**src/rtl/mem_arb_pkg.sv**
```systemverilog
// rtl/mem_arb_pkg.sv - shared types and default parameters for the memory arbiter
package mem_arb_pkg;

  typedef enum logic [1:0] {IDLE, BUSY, DONE} state_t;
  typedef enum logic {OWN_I, OWN_D} owner_t;

  localparam int TIMEOUT_DEF = 255;
  localparam int D_BURST_DEF = 2;

endpackage

```
**src/rtl/mem_arbiter.sv**
```systemverilog
// rtl/mem_arbiter.sv - two-port (fetch/data) arbiter onto one shared memory port
import mem_arb_pkg::*;

module mem_arbiter #(
  parameter int TIMEOUT = TIMEOUT_DEF,
  parameter int D_BURST = D_BURST_DEF
) (
  input  logic        clk,
  input  logic        reset,
  input  logic        i_req,
  input  logic [31:0] i_addr,
  output logic [31:0] i_rdata,
  output logic        i_valid,
  input  logic        d_req,
  input  logic        d_we,
  input  logic [31:0] d_addr,
  input  logic [31:0] d_wdata,
  output logic [31:0] d_rdata,
  output logic        d_valid,
  output logic        m_req,
  output logic        m_we,
  output logic [31:0] m_addr,
  output logic [31:0] m_wdata,
  input  logic [31:0] m_rdata,
  input  logic        m_ready,
  output logic        timeout_err
);

  localparam int WW = $clog2(TIMEOUT + 2);
  localparam int BW = $clog2(D_BURST + 2);
  localparam logic [WW-1:0] TIMEOUT_W = WW'(TIMEOUT);
  localparam logic [BW-1:0] D_BURST_B = BW'(D_BURST);

  state_t        state, state_n;
  owner_t        owner;
  logic [WW-1:0] wait_cnt;
  logic [BW-1:0] burst_cnt;
  logic [31:0]   addr_q, wdata_q;
  logic          we_q;
  logic          grant_d, grant_i, wait_expired;

  // D wins ties until it has used up its burst while a fetch is waiting
  always_comb begin
    state_n      = state;
    grant_d      = 1'b0;
    grant_i      = 1'b0;
    wait_expired = (wait_cnt == TIMEOUT_W);
    case (state)
      IDLE: begin
        if (d_req && !(burst_cnt == D_BURST_B && i_req)) begin
          grant_d = 1'b1;
          state_n = BUSY;
        end else if (i_req) begin
          grant_i = 1'b1;
          state_n = BUSY;
        end
      end
      BUSY:    if (m_ready || wait_expired) state_n = DONE;
      DONE:    state_n = IDLE;
      default: state_n = IDLE;
    endcase
  end

  always_ff @(posedge clk or posedge reset) begin
    if (reset) begin
      state       <= IDLE;
      owner       <= OWN_I;
      wait_cnt    <= '0;
      burst_cnt   <= '0;
      addr_q      <= '0;
      wdata_q     <= '0;
      we_q        <= 1'b0;
      i_rdata     <= '0;
      d_rdata     <= '0;
      timeout_err <= 1'b0;
    end else begin
      state <= state_n;
      if (state == IDLE) begin
        wait_cnt <= '0;
        if (grant_d) begin
          owner   <= OWN_D;
          addr_q  <= d_addr;
          we_q    <= d_we;
          wdata_q <= d_wdata;
          if (!i_req)
            burst_cnt <= '0;
          else if (burst_cnt != D_BURST_B)
            burst_cnt <= burst_cnt + BW'(1);
        end else begin
          burst_cnt <= '0;
          if (grant_i) begin
            owner   <= OWN_I;
            addr_q  <= i_addr;
            we_q    <= 1'b0;
            wdata_q <= '0;
          end
        end
      end else if (state == BUSY) begin
        // a completion in the same cycle as expiry is a normal completion
        if (m_ready) begin
          if (owner == OWN_I)
            i_rdata <= m_rdata;
          else if (!we_q)
            d_rdata <= m_rdata;
        end else if (wait_expired) begin
          timeout_err <= 1'b1;
          if (owner == OWN_I)
            i_rdata <= '0;
          else
            d_rdata <= '0;
        end else begin
          wait_cnt <= wait_cnt + WW'(1);
        end
      end
    end
  end

  assign m_req   = (state == BUSY);
  assign m_we    = (state == BUSY) && we_q;
  assign m_addr  = addr_q;
  assign m_wdata = wdata_q;
  assign i_valid = (state == DONE) && (owner == OWN_I);
  assign d_valid = (state == DONE) && (owner == OWN_D);

endmodule

```
**config.mk**
```make
export PLATFORM = asap7
export DESIGN_NAME = mem_arbiter
export DESIGN_NICKNAME = d
export VERILOG_FILES = /design/src/rtl/mem_arb_pkg.sv /design/src/rtl/mem_arbiter.sv
export SDC_FILE = /design/constraint.sdc
export NUM_CORES = 1
export LEC_CHECK = 0
export BUFFER_PORTS_ARGS = -buffer_cell BUFx2_ASAP7_75t_R
export CAP_MARGIN = 30
export CORE_MARGIN = 1.2
export CORE_UTILIZATION = 30
export CORNER = TC
export CTS_CLUSTER_DIAMETER = 25
export DETAILED_ROUTE_END_ITERATION = 8
export REMOVE_ABC_BUFFERS = 1
export SLEW_MARGIN = 20
export SYNTH_ARGS = -nofsm -noshare
export SYNTH_HDL_FRONTEND = slang
export SYNTH_SLANG_ARGS = --single-unit
```
**constraint.sdc**
```tcl
# times in ps, capacitances in fF
create_clock -name clk -period 600 [get_ports clk]
set_clock_uncertainty 20 [all_clocks]
set_input_delay 60 -clock clk [delete_from_list [all_inputs] [get_ports clk]]
set_output_delay 60 -clock clk [all_outputs]
set_load 1 [all_outputs]
```
* Yosys cells after proc, flatten, opt, wreduce, memory -nomap -nowiden
Index checks and enable logic that the tools add are counted.
** Cells by class
- $add $sub $neg :: 2
- Multipliers :: 0
- Divide/modulo/power cells :: 0
- $lt $le $gt $ge :: 0
- Equal/unequal tests :: 11
- Shifts and indexed selects :: 0
- Multiplexer cells :: 32
- Bitwise operators :: 3
- Reduce and logical (&&, ||, !) cells :: 18
** Operators with widths (number)
- 32-bit 2-to-1 mux :: 13
- 9-bit 2-to-1 mux :: 4
- 2-bit 2-to-1 mux :: 6
- 9-bit by 1-bit adder with 9-bit output (second input constant) :: 1
- 9-bit by 8-bit == test with 1-bit output (second input constant) :: 1
- 1-bit 2-to-1 mux :: 8
- 4-bit AND reduction :: 2
- 2-bit by 1-bit != test with 1-bit output (second input constant) :: 3
- 2-bit AND reduction :: 3
- 2-bit nonzero test :: 3
- 1-bit logical AND :: 5
- 5-bit AND reduction :: 1
- 2-bit == test (second input constant) :: 2
- 2-bit != test (second input constant) :: 2
- 2-bit one-hot mux with 2 select lines :: 1
- 3-bit by 2-bit != test with 1-bit output (second input constant) :: 1
- 3-bit != test (second input constant) :: 1
- 1-bit inverter :: 3
- 3-bit AND reduction :: 1
- 2-bit by 1-bit adder with 2-bit output (second input constant) :: 1
- 2-bit by 1-bit == test with 1-bit output (second input constant) :: 1
- 2-bit logical NOT :: 1
- 1-bit logical NOT :: 1
- 1-bit logical OR :: 1
** Word-level totals
- Bits in registers :: 144
- Latch bits :: 0
- Memory bits (writable) :: 0
- ROM bits :: 0
- Bits of input ports :: 134
- Output and inout bits :: 133
- Logic and storage cells :: 76
- Memories kept :: 0

* Depth between registers and ports, before layout
Gate-level depths: netlist of run 1.
- Depth after elaboration :: 8
- Gate-level depth with buffers :: 7
- Gate-level depth less buffers :: 4

* Worst setup path before layout of run 1
OpenSTA, ideal clock, no wires.
- Path type :: reg2reg
- Start :: register state[0]
- End :: register d_rdata[0]
- Setup time :: 26.9 ps
- Arrival time :: 226.2 ps
- Data required time :: 553.1 ps
- Slack :: 326.8 ps
- Stages on the path, launching flop included :: 6
- Path buffers :: 1
- Clock period less this slack :: 273.2 ps
- Path through :: DFFASRHQNx1 INVx2 AND5x1 BUFx2 NAND2x1 OAI21x1
** On the way
- Longest elaborated chain between the ends :: 3
- Elaborated cells between the ends (all ways) :: 4
- Classes of those cells :: 1 x eq/ne; 1 x bitwise; 2 x reduce/logical
** Ends and longest elaborated chain
- start, declared :: line mem_arbiter.sv:34 : state_t state, state_n;
- start signal, assigned :: line mem_arbiter.sv:77 : state <= state_n;
- 2-bit logical NOT :: line mem_arbiter.sv:78 : if (state == IDLE) begin
- 1-bit inverter (no line)
- 5-bit AND reduction (no line) (*)
- end signal, assigned :: line mem_arbiter.sv:104 : d_rdata <= m_rdata;
- end, declared :: line mem_arbiter.sv:18 : output logic [31:0] d_rdata,
Mark *: on every way between the ends. The rest lies on a longest branch, timed or not.
A chain may end at the register's enable or synchronous reset.

* Final worst setup path of run 1
- Start :: register state[1]
- End :: register addr_q[21] (netlist: m_addr[21])
** On the way
- Longest elaborated chain between the ends :: 4
- Elaborated cells between the ends (all ways) :: 6
- Classes of those cells :: 3 x mux; 3 x reduce/logical
** Ends and longest elaborated chain
- 2-bit logical NOT (*) :: line mem_arbiter.sv:48, mem_arbiter.sv:78
- 1-bit 2-to-1 mux :: line mem_arbiter.sv:48 : case (state)
- 2-bit nonzero test (no line)
- 2-bit AND reduction (no line)
- end signal, assigned :: line mem_arbiter.sv:82 : addr_q <= d_addr;
- end signal, assigned :: line mem_arbiter.sv:93 : addr_q <= i_addr;
- end, declared :: line mem_arbiter.sv:38 : logic [31:0] addr_q, wdata_q;
Marks and branches as above.

==> results of run 1 <==
[logic make-up (layout without fill, tap and decap cells)]
| kind of cell | Yosys count | count (layout) |
|---|---|---|
| other | 1 | 144 |
| buffers and inverters | 190 | 625 |
| DFF | 144 | 144 |
| and+or+nand+nor | 97 | 97 |
| AOI/OAI and AO/OA | 223 | 223 |
[repair_timing]
action,4_1_cts,5_1_grt
hold buffers,166,8
endpoints found under the hold margin,150,50
setup buffers,0,0
[Yosys cell counts (all sizes together)]
library cell	n	area [um^2]
NOR2	3	0.262
OA31	1	0.219
AO32	2	0.233
AND3	7	0.729
AND5	2	0.408
AND4	4	0.408
OR3	3	0.262
OA211	35	4.08
AND2	7	0.729
DFFASRHQN	144	54.6
BUF	45	4.80
AO221	2	0.292
OR4	3	0.306
AO21	12	1.05
AO22	33	4.33
NAND2	66	5.77
OAI22	1	0.146
INV	145	6.36
AO211	33	7.70
NOR3	2	0.452
OA21	38	3.88
OAI21	66	7.70
TIEHI	1	0.0437
[worst register-to-register path: cells and delay by family, from the launching register on]
kind | cells | stage delay [ps]
AND/OR/NAND/NOR | 1 | 58
flip-flops | 1 | 87
AO/OA/AOI/OAI | 3 | 119
buffers and inverters | 1 | 65
[power groups by stage]
stage / Sequential [W] / Clock, W / Combinational [W]
final: 0.000542 / 0.000262 / 0.000616
after global routing: 0.000550 / 0.000277 / 0.000656
after CTS: 0.000543 / 0.000267 / 0.000622
after detailed placement: 0.000549 / 0 / 0.000601
after global placement: 0.000546 / 0 / 0.000600
after floorplan: 0.000543 / 0 / 0.000378
[metrics by stage]
stage / instances / setup WS (ps) / instance area [um^2]
floorplan: 753 / 130 / 106
global placement: 1162 / 243 / 130
detailed placement: 1162 / 242 / 130
CTS: 1360 / 238 / 147
global route: 1369 / 215 / 148
finish: 1369 / 230 / 148
[flip-flops by register name (all words and copies together) (netlist names)]
name	flops
burst_cnt	2
owner	1
state	2
m_addr	32
d_rdata	32
timeout_err	1
wait_cnt	9
m_wdata	32
we_q	1
i_rdata	32
[final cells by class]
cell class | instances | area, um^2 | share of cell area
sequential | 144 | 54.6 | 0.368
tie | 144 | 6.30 | 0.0425
multi-input combinational | 320 | 39.0 | 0.263
clock inverter | 12 | 1.01 | 0.00678
inverter | 145 | 6.40 | 0.0432
clock buffer | 20 | 3.92 | 0.0264
timing repair buffer | 448 | 33.2 | 0.224
tap | 136 | 3.97 | 0.0267
[per-layer routing]
layer,routed length [um],share of wire,vias up,track usage
M7,0,0,-,0
M6,0,0,0,0
M5,89,0.032,0,0.0211
M4,449,0.16,100,0.0522
M3,1180,0.43,582,0.133
M2,1040,0.38,4546,0.166
M1,-,-,3136,-
[final timing paths]
path / startpoint / end / depth (start not counted)
worst max-delay path: state[1] / m_addr[21] / 5
worst min-delay path: d_req / owner / 3
worst max register to register: state[1] / m_addr[21] / 5
worst min register to register: d_rdata[30] / d_rdata[30] / 1
max in group asynchronous: reset / wait_cnt[8] / 6
min in group asynchronous: reset / m_wdata[2] / 4
[placed cells by master, fill, tap and decap left out, types with 2 or more instances in the layout]
master / instances
OR3x1_ASAP7_75t_R: 3
AO211x2_ASAP7_75t_R: 33
INVx6_ASAP7_75t_R: 2
AND4x1_ASAP7_75t_R: 4
NOR2x1_ASAP7_75t_R: 3
INVx1_ASAP7_75t_R: 143
NAND2x1_ASAP7_75t_R: 66
BUFx3_ASAP7_75t_R: 6
INVx3_ASAP7_75t_R: 7
AO32x1_ASAP7_75t_R: 2
OAI21x1_ASAP7_75t_R: 66
BUFx8_ASAP7_75t_R: 2
INVx4_ASAP7_75t_R: 4
AO221x1_ASAP7_75t_R: 2
AND2x2_ASAP7_75t_R: 5
OA21x2_ASAP7_75t_R: 38
AND3x1_ASAP7_75t_R: 6
BUFx2_ASAP7_75t_R: 440
OR4x1_ASAP7_75t_R: 3
AND2x4_ASAP7_75t_R: 2
DFFASRHQNx1_ASAP7_75t_R: 144
AO22x1_ASAP7_75t_R: 33
BUFx10_ASAP7_75t_R: 17
AO21x1_ASAP7_75t_R: 12
OA211x2_ASAP7_75t_R: 35
TIEHIx1_ASAP7_75t_R: 144
==> out/metrics.cfg, run 1 <==
[synthesis]
syn_inst_count=655
ys_seq_elements=144
ys_warn_count=1
post_synth_xor_area_fraction=0
ys_types=31
compound_gate_portion_of_the_synthesized_area=0.283
synth.cell_area_um2=105
largest_family_of_logic_cells_by_synthesized_area=compound AO/OA/AOI/OAI gates
synth_fa_ha_area_frac=0
synth-simple-area-share=0.0891
sequential_element_share_of_the_synthesized_area=0.521
post_synth.cell_area_avg_um2=0.160

[critical_path]
r2r_slack_ps=230
critical_path.endpoint_type=register
cp-start-kind=register
crit_path_max_fanout=34
worst_path_required_time_ps=644
worst-endpoint-arrival_ps=415
worst-setup-path-type=register to register
critical_path.cell_chain=AND3x4, OAI21x1, BUFx3, AO211x2, OA21x2
cpLargestDelayFamily=compound AO/OA/AOI/OAI gates
worst_path_max_delay_cell=DFFASRHQNx1_ASAP7_75t_R
worstPathBufferInverterCount=1
critical_path.max_stage_delay_ps=87

[detailed_routing]
dr.first_iter.drc_count=73
drt_pass_1_iters=4
remaining_drc_errors=0
routedWlPerCell_um=2.02
routed_wl_um=2760
post_drt_via_cell_ratio=6.11
antenna_violating_nets_post_route=0
route.vias.total=8364

[timing]
worst_pin_slew_ps=213
hold_violations=0
setup_viol_count_final=0
fin_crit_sh=0.617
f_max_mhz=2700
rsz0062_at_grt=no
fin_setup_tns_ps=0
fin_hold_ws_ps=6.35
max_slew_margin=0.335
slew_viol_final=0
final.min_clock_period_ps=370

[power_and_ir_drop]
switching_share=0.357
share_of_total_power_in_the_clock_network=0.185
combPwrFrac=0.434
power.static_leakage_nw=99.9
vdd.ir_drop.worst_mv=2.22
report.power.total_w=0.00142
power.density_mw_per_mm2=9570
power.switching_w=0.000506
cellInternalPower_w=0.000913
pwr-share-seq=0.382

[grt]
grt.overflow.total=0
grt_util_all_layers=0.0753
first_global_vias=7857
grt_pass1_wl_um=4200
grt_max_degree=83

[cts]
cts_buffers=17
clock_latency_reported_for_the_late_side_of_the_worst_skew_pair_ps=85
clockRootBuffer=BUFx4_ASAP7_75t_R
numClockSinks=144
post_cts_resized=0
cts.htree.levels=4
cts.clk_slew.worst_paths_ps=15
cts_tree=built
max-clock-path-buffers=2

[place]
gp_congestion=0.550
dpl.hpwl_um=1940
port_buffers=266

[floorplanning]
num_rows=68
coreArea_um2=342
floorplan.die.height_um=21.1
die-area_um2=445
dieWidth_um=21.1
top_level_pins=267
initial_core_util=0.306

[min_path]
hold_class=input port to register

[final_layout]
diodes=0
finish.net_count=1354
fill_cells=1658
proportion_of_layout_cells_with_a_drive_suffix_above_1=0.486
area.growth.synth_to_final_pct=41.6
post-route-util=0.434

[flow_run]
cap_viol_max_count=0

[status]
run_status=finished, final reports clean

Power figures use the tool's default switching activity.
==> inputs of run 2 (changes only) <==
==> constraint.sdc (replaced) <==
# times in ps, capacitances in fF
create_clock -name clk -period 307 [get_ports clk]
set_clock_uncertainty 20 [all_clocks]
set_input_delay 30.7 -clock clk [delete_from_list [all_inputs] [get_ports clk]]
set_output_delay 30.7 -clock clk [all_outputs]
set_load 1 [all_outputs]
==> run 2 against run 1 <==
Net effect:
- global-route usage rose by 0.45 points
- non-clock buffer count rose by 317
- combinational power rose by 150%
- routed wire length rose by 20%
- setup slack got worse by 220 ps
- sequential power rose by 96%
- critical path depth rose by 2
- highest routed layer unchanged
==> out/metrics.cfg, run 2 (synthesized netlist as in run 1, its figures left out) <==
[status]
run_status=finished, final reports clean

[power_and_ir_drop]
power.density_mw_per_mm2=18000  ; +88%
power.static_leakage_nw=129  ; +29%
pwr-share-seq=0.340  ; -0.042
power.switching_w=0.00108  ; +110%
cellInternalPower_w=0.00204  ; +120%
vdd.ir_drop.worst_mv=5.12  ; +130%
combPwrFrac=0.485  ; +0.051
share_of_total_power_in_the_clock_network=0.174  ; -0.011
switching_share=0.345  ; -0.0111

[critical_path]
r2r_slack_ps=9  ; -221 ps
worst_path_max_delay_cell=DFFASRHQNx1_ASAP7_75t_R
worst_path_required_time_ps=352  ; -292 ps
crit_path_max_fanout=32  ; -5.9%
cp-start-kind=register
worstPathBufferInverterCount=4  ; +3
critical_path.endpoint_type=register
critical-path-top-cell-by-count=BUFx2_ASAP7_75t_R
critical_path.cell_chain=INVx2, AND4x1, BUFx6f, NAND2x1, BUFx2, OAI21x1, BUFx2
worst-endpoint-arrival_ps=343  ; -71 ps
worst-setup-path-type=register to register
critical_path.max_stage_delay_ps=70  ; -17 ps
cpLargestDelayFamily=buffers and inverters

[detailed_routing]
routed_wl_um=3320  ; +20%
post_drt_via_cell_ratio=5.94  ; -2.7%
remaining_drc_errors=0  ; unchanged
top_signal_layer_used=M5
drt_pass_1_iters=4  ; unchanged
route.vias.total=10000  ; +20%
route.layer.m2.wl_um=1170  ; +12%
dr.first_iter.drc_count=152  ; +110%
routedWlPerCell_um=1.97  ; -2.3%
m4WireLength_um=496  ; +10%
detailroute.wirelength.m3_um=1560  ; +32%
antenna_violating_nets_post_route=0  ; unchanged

[grt]
grt_pass1_wl_um=4430  ; +5.5%
grt_util_all_layers=0.0798  ; +0.00455
first_global_vias=8501  ; +8.2%
grt.overflow.total=0  ; unchanged
grt_max_degree=38  ; -54%

[place]
gp_congestion=0.563  ; +2.4%
placedCellCount=1190  ; +2.4%
port_buffers=266  ; unchanged
dpl.hpwl_um=2090  ; +7.7%

[final_layout]
finish.net_count=1671  ; +23%
proportion_of_layout_cells_with_a_drive_suffix_above_1=0.592  ; +0.106
finalNonFillerCells=1686  ; +23%
diodes=0  ; unchanged
leading_cell_type_in_the_layout_fill_and_taps_excluded=BUFx2_ASAP7_75t_R
post-route-util=0.506  ; +0.0720
area.growth.synth_to_final_pct=65.1
mostFrequentLayoutCells=BUFx2_ASAP7_75t_R, DFFASRHQNx1_ASAP7_75t_R, TIEHIx1_ASAP7_75t_R
fill_cells=1541  ; -7.1%

[floorplanning]
initial_core_util=0.306  ; unchanged
dieWidth_um=21.1  ; unchanged
top_level_pins=267  ; unchanged
floorplan.die.height_um=21.1  ; unchanged
die-area_um2=445  ; unchanged
coreArea_um2=342  ; unchanged
num_rows=68  ; unchanged

[min_path]
hold_class=input port to register

[cts]
cts_buffers=17  ; unchanged
cts.htree.levels=4  ; unchanged
clockRootBuffer=BUFx4_ASAP7_75t_R
cts.clk_slew.worst_paths_ps=15  ; about the same
numClockSinks=144  ; unchanged
clock_latency_reported_for_the_late_side_of_the_worst_skew_pair_ps=85  ; about the same
max-clock-path-buffers=2  ; unchanged
cts_tree=built

[timing]
max_slew_margin=0.433  ; +0.0983
final.min_clock_period_ps=298  ; -72.3 ps
hold_violations=0  ; unchanged
f_max_mhz=3350  ; +24%
fin_crit_sh=0.971  ; +0.354
worst_pin_slew_ps=181  ; -31.5 ps
fin_setup_tns_ps=0  ; unchanged
slew_viol_final=0  ; unchanged
rsz0062_at_grt=no
setup_viol_count_final=0  ; unchanged

[flow_run]
cap_viol_max_count=0  ; unchanged

[run 2: cell count changes in the layout (fill, tap and decap cells not counted), moves of 2 or more]
cell                before  now
BUFx10_ASAP7_75t_R      17   19
INVx3_ASAP7_75t_R        7    2
BUFx2_ASAP7_75t_R      440  728
BUFx8_ASAP7_75t_R        2    5
BUFx6f_ASAP7_75t_R       1   16
BUFx3_ASAP7_75t_R        6   21
[run 2: timing repair]
item	in CTS	in global routing
pin swaps	0	0
setup buffers	2	1
gates cloned	0	1
hold endpoints to repair	173	91
resized for setup	0	2
setup endpoints to repair	3	24
hold buffers	246	214
[run 2: worst paths after layout]
check / startpoint / endpoint / cells after the start
min in group asynchronous: reset / i_rdata[7] / 6
max reg2reg: state[0] / i_rdata[28] / 7
max in group asynchronous: reset / m_wdata[17] / 6
max: state[0] / i_rdata[28] / 7
min: m_rdata[8] / i_rdata[8] / 6
min reg2reg: i_rdata[1] / i_rdata[1] / 1
[run 2: power groups by stage]
stage	registers (W)	logic [W]	clock network, W
2_1_floorplan	0.00106	0.000738	0
3_3_place_gp	0.00107	0.00123	0
3_5_place_dp	0.00107	0.00123	0
4_1_cts	0.00106	0.00143	0.000553
5_1_grt	0.00107	0.00159	0.000573
6_report	0.00106	0.00151	0.000544
[run 2: routing by layer]
layer,vias up,global-route usage
M1,3770,-
M2,5370,0.174
M3,769,0.148
M4,110,0.0514
M5,0,0.0209
M6,0,0
M7,-,0
[run 2: cell type report]
type / instances / area (um^2) / area share
timing repair buffer: 765 / 57.4 / 0.332
sequential: 144 / 54.6 / 0.316
multi-input combinational: 320 / 39.0 / 0.225
inverter: 145 / 6.42 / 0.0371
tie: 144 / 6.30 / 0.0364
clock buffer: 26 / 4.80 / 0.0277
tap: 136 / 3.97 / 0.0229
clock inverter: 6 / 0.525 / 0.00303
[run 2: worst register-to-register path: cells and delay by family (launching register included)]
kind	cells	stage delay (ps)
DFF	1	70
and+or+nand+nor	2	78
AOI/OAI and AO/OA	1	7
buffers and inverters	4	104
[run 2: through the flow]
stage          total power, W  setup slack [ps]  hold slack, ps  instance area [um^2]
6_report              0.00312              8.90            5.89                   173
3_3_place_gp          0.00230              25.4            33.8                   134
5_1_grt               0.00324            0.0332           0.178                   173
3_5_place_dp          0.00231              22.4            34.2                   134
4_1_cts               0.00304              10.5           -53.5                   157
2_1_floorplan         0.00180              -133            17.4                   106
==> inputs of run 3 (changes only) <==
--- a/config.mk
+++ b/config.mk
@@ -5,6 +5,7 @@
 export SDC_FILE = /design/constraint.sdc
 export NUM_CORES = 1
 export LEC_CHECK = 0
+export ABC_AREA = 1
 export BUFFER_PORTS_ARGS = -buffer_cell BUFx2_ASAP7_75t_R
 export CAP_MARGIN = 30
 export CORE_MARGIN = 1.2
==> run 3 against run 2 <==
Net effect:
- design area rose by 6.2%
- sequential power fell by 13%
- count of clock-buffer cells in the layout rose by 2
- largest cell class unchanged
- highest routed layer unchanged
==> out/metrics.cfg, run 3 <==
[synthesis]
ys_seq_elements=144  ; unchanged
ys_types=27  ; -13%
post_synth.cell_area_avg_um2=0.144  ; -10%
most_area_consuming_cells_after_synthesis=DFFASRHQNx1_ASAP7_75t_R, NAND3x1_ASAP7_75t_R, OAI21x1_ASAP7_75t_R
synth.cell_area_um2=116  ; +11%
yosys.cell_count.top_type=INVx1_ASAP7_75t_R
ys_warn_count=1  ; unchanged
syn_inst_count=808  ; +23%
synth_common_cells=INVx1_ASAP7_75t_R, DFFASRHQNx1_ASAP7_75t_R, NAND2x1_ASAP7_75t_R
synth_top_area_frac=0.469  ; -0.0519
sequential_element_share_of_the_synthesized_area=0.469  ; -0.0519
postSynth.asyncResetShare=1.00  ; unchanged
synth_top_cell_by_area=DFFASRHQNx1_ASAP7_75t_R
synthFlopType=DFFASRHQNx1_ASAP7_75t_R

[power_and_ir_drop]
vdd.ir_drop.worst_mv=5.29  ; +3.2%
power.static_leakage_nw=135  ; +4.9%
share_of_total_power_in_the_clock_network=0.170  ; -0.004
power.switching_w=0.00126  ; +17%
combPwrFrac=0.547  ; +0.062
power.density_mw_per_mm2=17700  ; -1.8%
switching_share=0.387  ; +0.0412
cellInternalPower_w=0.00199  ; -2.3%
pwr-share-seq=0.283  ; -0.057

[final_layout]
diodes=0  ; unchanged
proportion_of_layout_cells_with_a_drive_suffix_above_1=0.537  ; -0.0543
finalNonFillerCells=1821  ; +8.0%
leading_cell_type_in_the_layout_fill_and_taps_excluded=BUFx2_ASAP7_75t_R
area.growth.synth_to_final_pct=57.9
finish.net_count=1800  ; +7.7%
final_design_area_no_fill_um2=184  ; +6.2%
mostFrequentLayoutCells=BUFx2_ASAP7_75t_R, INVx1_ASAP7_75t_R, DFFASRHQNx1_ASAP7_75t_R, TIEHIx1_ASAP7_75t_R, NAND2x1_ASAP7_75t_R

[cts]
cts_buffers=17  ; unchanged
clock_latency_reported_for_the_late_side_of_the_worst_skew_pair_ps=87  ; +2 ps
cts.clk_slew.worst_paths_ps=15  ; about the same
max-clock-path-buffers=2  ; unchanged
cts_tree=built
numClockSinks=144  ; unchanged
clockRootBuffer=BUFx4_ASAP7_75t_R
cts.htree.levels=4  ; unchanged

[grt]
grt_util_all_layers=0.0828  ; +0.00296
grt.overflow.total=0  ; unchanged
use_m3=0.159  ; +0.0107
first_global_vias=9658  ; +14%
global_route.usage.m2=0.178  ; +0.00452
gr-max-usage-layer=M2
grt_max_degree=61  ; +61%
grt_pass1_wl_um=5080  ; +15%
grtUsagem4=0.0472  ; -0.00418

[detailed_routing]
remaining_drc_errors=0  ; unchanged
routedWlPerCell_um=1.99  ; +1.2%
routed_wl_um=3630  ; +9.3%
route.vias.total=11000  ; +10%
post_drt_via_cell_ratio=6.06  ; +2.0%
drt_pass_1_iters=4  ; unchanged
antenna_violating_nets_post_route=0  ; unchanged
dr.first_iter.drc_count=166  ; +9.2%

[place]
detailedPlace.worstSlack_ps=2.63  ; -19.7 ps
gp_congestion=0.547  ; -2.9%
place_area_um2=146  ; +9.0%
dpl.hpwl_um=2270  ; +8.6%
placedCellCount=1349  ; +13%
port_buffers=266  ; unchanged

[min_path]
hold_class=input port to register

[floorplanning]
floorplan.die.height_um=22.1  ; +4.8%
top_level_pins=267  ; unchanged
coreArea_um2=381  ; +11%
die-area_um2=488  ; +9.8%
initial_core_util=0.305  ; -0.000936
num_rows=72  ; +5.9%
dieWidth_um=22.1  ; +4.8%

[timing]
fin_crit_sh=0.986  ; +0.0146
worst_pin_slew_ps=137  ; -44.0 ps
least_setup_slack_across_all_paths_after_layout_ps=4.41  ; -4.49 ps
slew_viol_final=0  ; unchanged
setup_viol_count_final=0  ; unchanged
fin_hold_ws_ps=6.00  ; +0.112 ps
final.min_clock_period_ps=303  ; +4.49 ps
rsz0062_at_grt=no
f_max_mhz=3300  ; -1.5%
max_slew_margin=0.571  ; +0.138
hold_violations=0  ; unchanged

[critical_path]
critical_path.endpoint_type=register
cp-start-kind=register
worst-setup-path-type=register to register
crit_path_max_fanout=60  ; +88%
worst_path_required_time_ps=354  ; +2 ps
worst-endpoint-arrival_ps=350  ; +6 ps

[status]
run_status=finished, final reports clean

[flow_run]
cap_viol_max_count=0  ; unchanged

## run 3: power by group through the flow
stage | combinational [W] | clock (W) | sequential, W
floorplan | 0.000999 | 0 | 0.000959
global placement | 0.00155 | 0 | 0.000926
detailed placement | 0.00155 | 0 | 0.000929
CTS | 0.00170 | 0.000561 | 0.000919
global route | 0.00187 | 0.000579 | 0.000928
finish | 0.00178 | 0.000553 | 0.000918
## run 3: through the flow
| stage | util | setup TNS, ps | power [W] |
|---|---|---|---|
| floorplan | - | -53993 | 0.00196 |
| global placement | 0.382 | 0 | 0.00247 |
| detailed placement | 0.382 | 0 | 0.00248 |
| CTS | 0.450 | 0 | 0.00318 |
| global route | 0.482 | 0 | 0.00337 |
| finish | 0.482 | 0 | 0.00325 |
## run 3: timing repair
| item | in CTS | in global routing |
|---|---|---|
| hold buffers | 278 | 156 |
| setup buffers | 2 | 5 |
| gates resized for setup | 3 | 9 |
| setup endpoints to repair | 1 | 95 |
| pin swaps | 0 | 3 |
| endpoints found under the hold margin | 266 | 66 |
| cloned | 1 | 0 |
## run 3: final cells by class
class,count,area (um^2)
tie,144,6.30
fill,1781,197
clock inverter,2,0.160
inverter,151,6.69
tap,144,4.20
multi-input combinational,456,49.7
sequential,144,54.6
clock buffer,28,5.10
timing repair buffer,752,56.9
## run 3: final timing paths
check	start	endpoint	slack (ps)	cells past startpoint
setup reg to reg	state[1]	m_wdata[31]	4	5
hold reg to reg	timeout_err	timeout_err	39	1
min in group asynchronous	reset	m_wdata[11]	7	6
max in group asynchronous	reset	i_rdata[22]	194	6
setup / recovery	state[1]	m_wdata[31]	4	5
hold / removal	m_rdata[0]	i_rdata[0]	6	6
## run 3: kinds of logic after synthesis
group / count (synthesis) / synth area share
xor gates and xnor gates: 2 / 0.00276
AOI/OAI and AO/OA: 186 / 0.178
DFF: 144 / 0.469
buffers and inverters: 207 / 0.105
other: 1 / 0.000376
and+or+nand+nor: 268 / 0.245
## run 3: metal layers
metal	wire, um	part of all wire	vias up
M7	0	0	-
M6	0	0	0
M5	108	0.030	0
M4	523	0.14	117
M3	1730	0.48	854
M2	1270	0.35	5937
M1	-	-	4125
## run 3: critical path, cell delays in order (launching register included)
cell                     delay [ps]
DFFASRHQNx1_ASAP7_75t_R          72
AND2x2_ASAP7_75t_R               39
OAI21x1_ASAP7_75t_R              17
BUFx10_ASAP7_75t_R               32
AO22x1_ASAP7_75t_R               45
BUFx2_ASAP7_75t_R                19
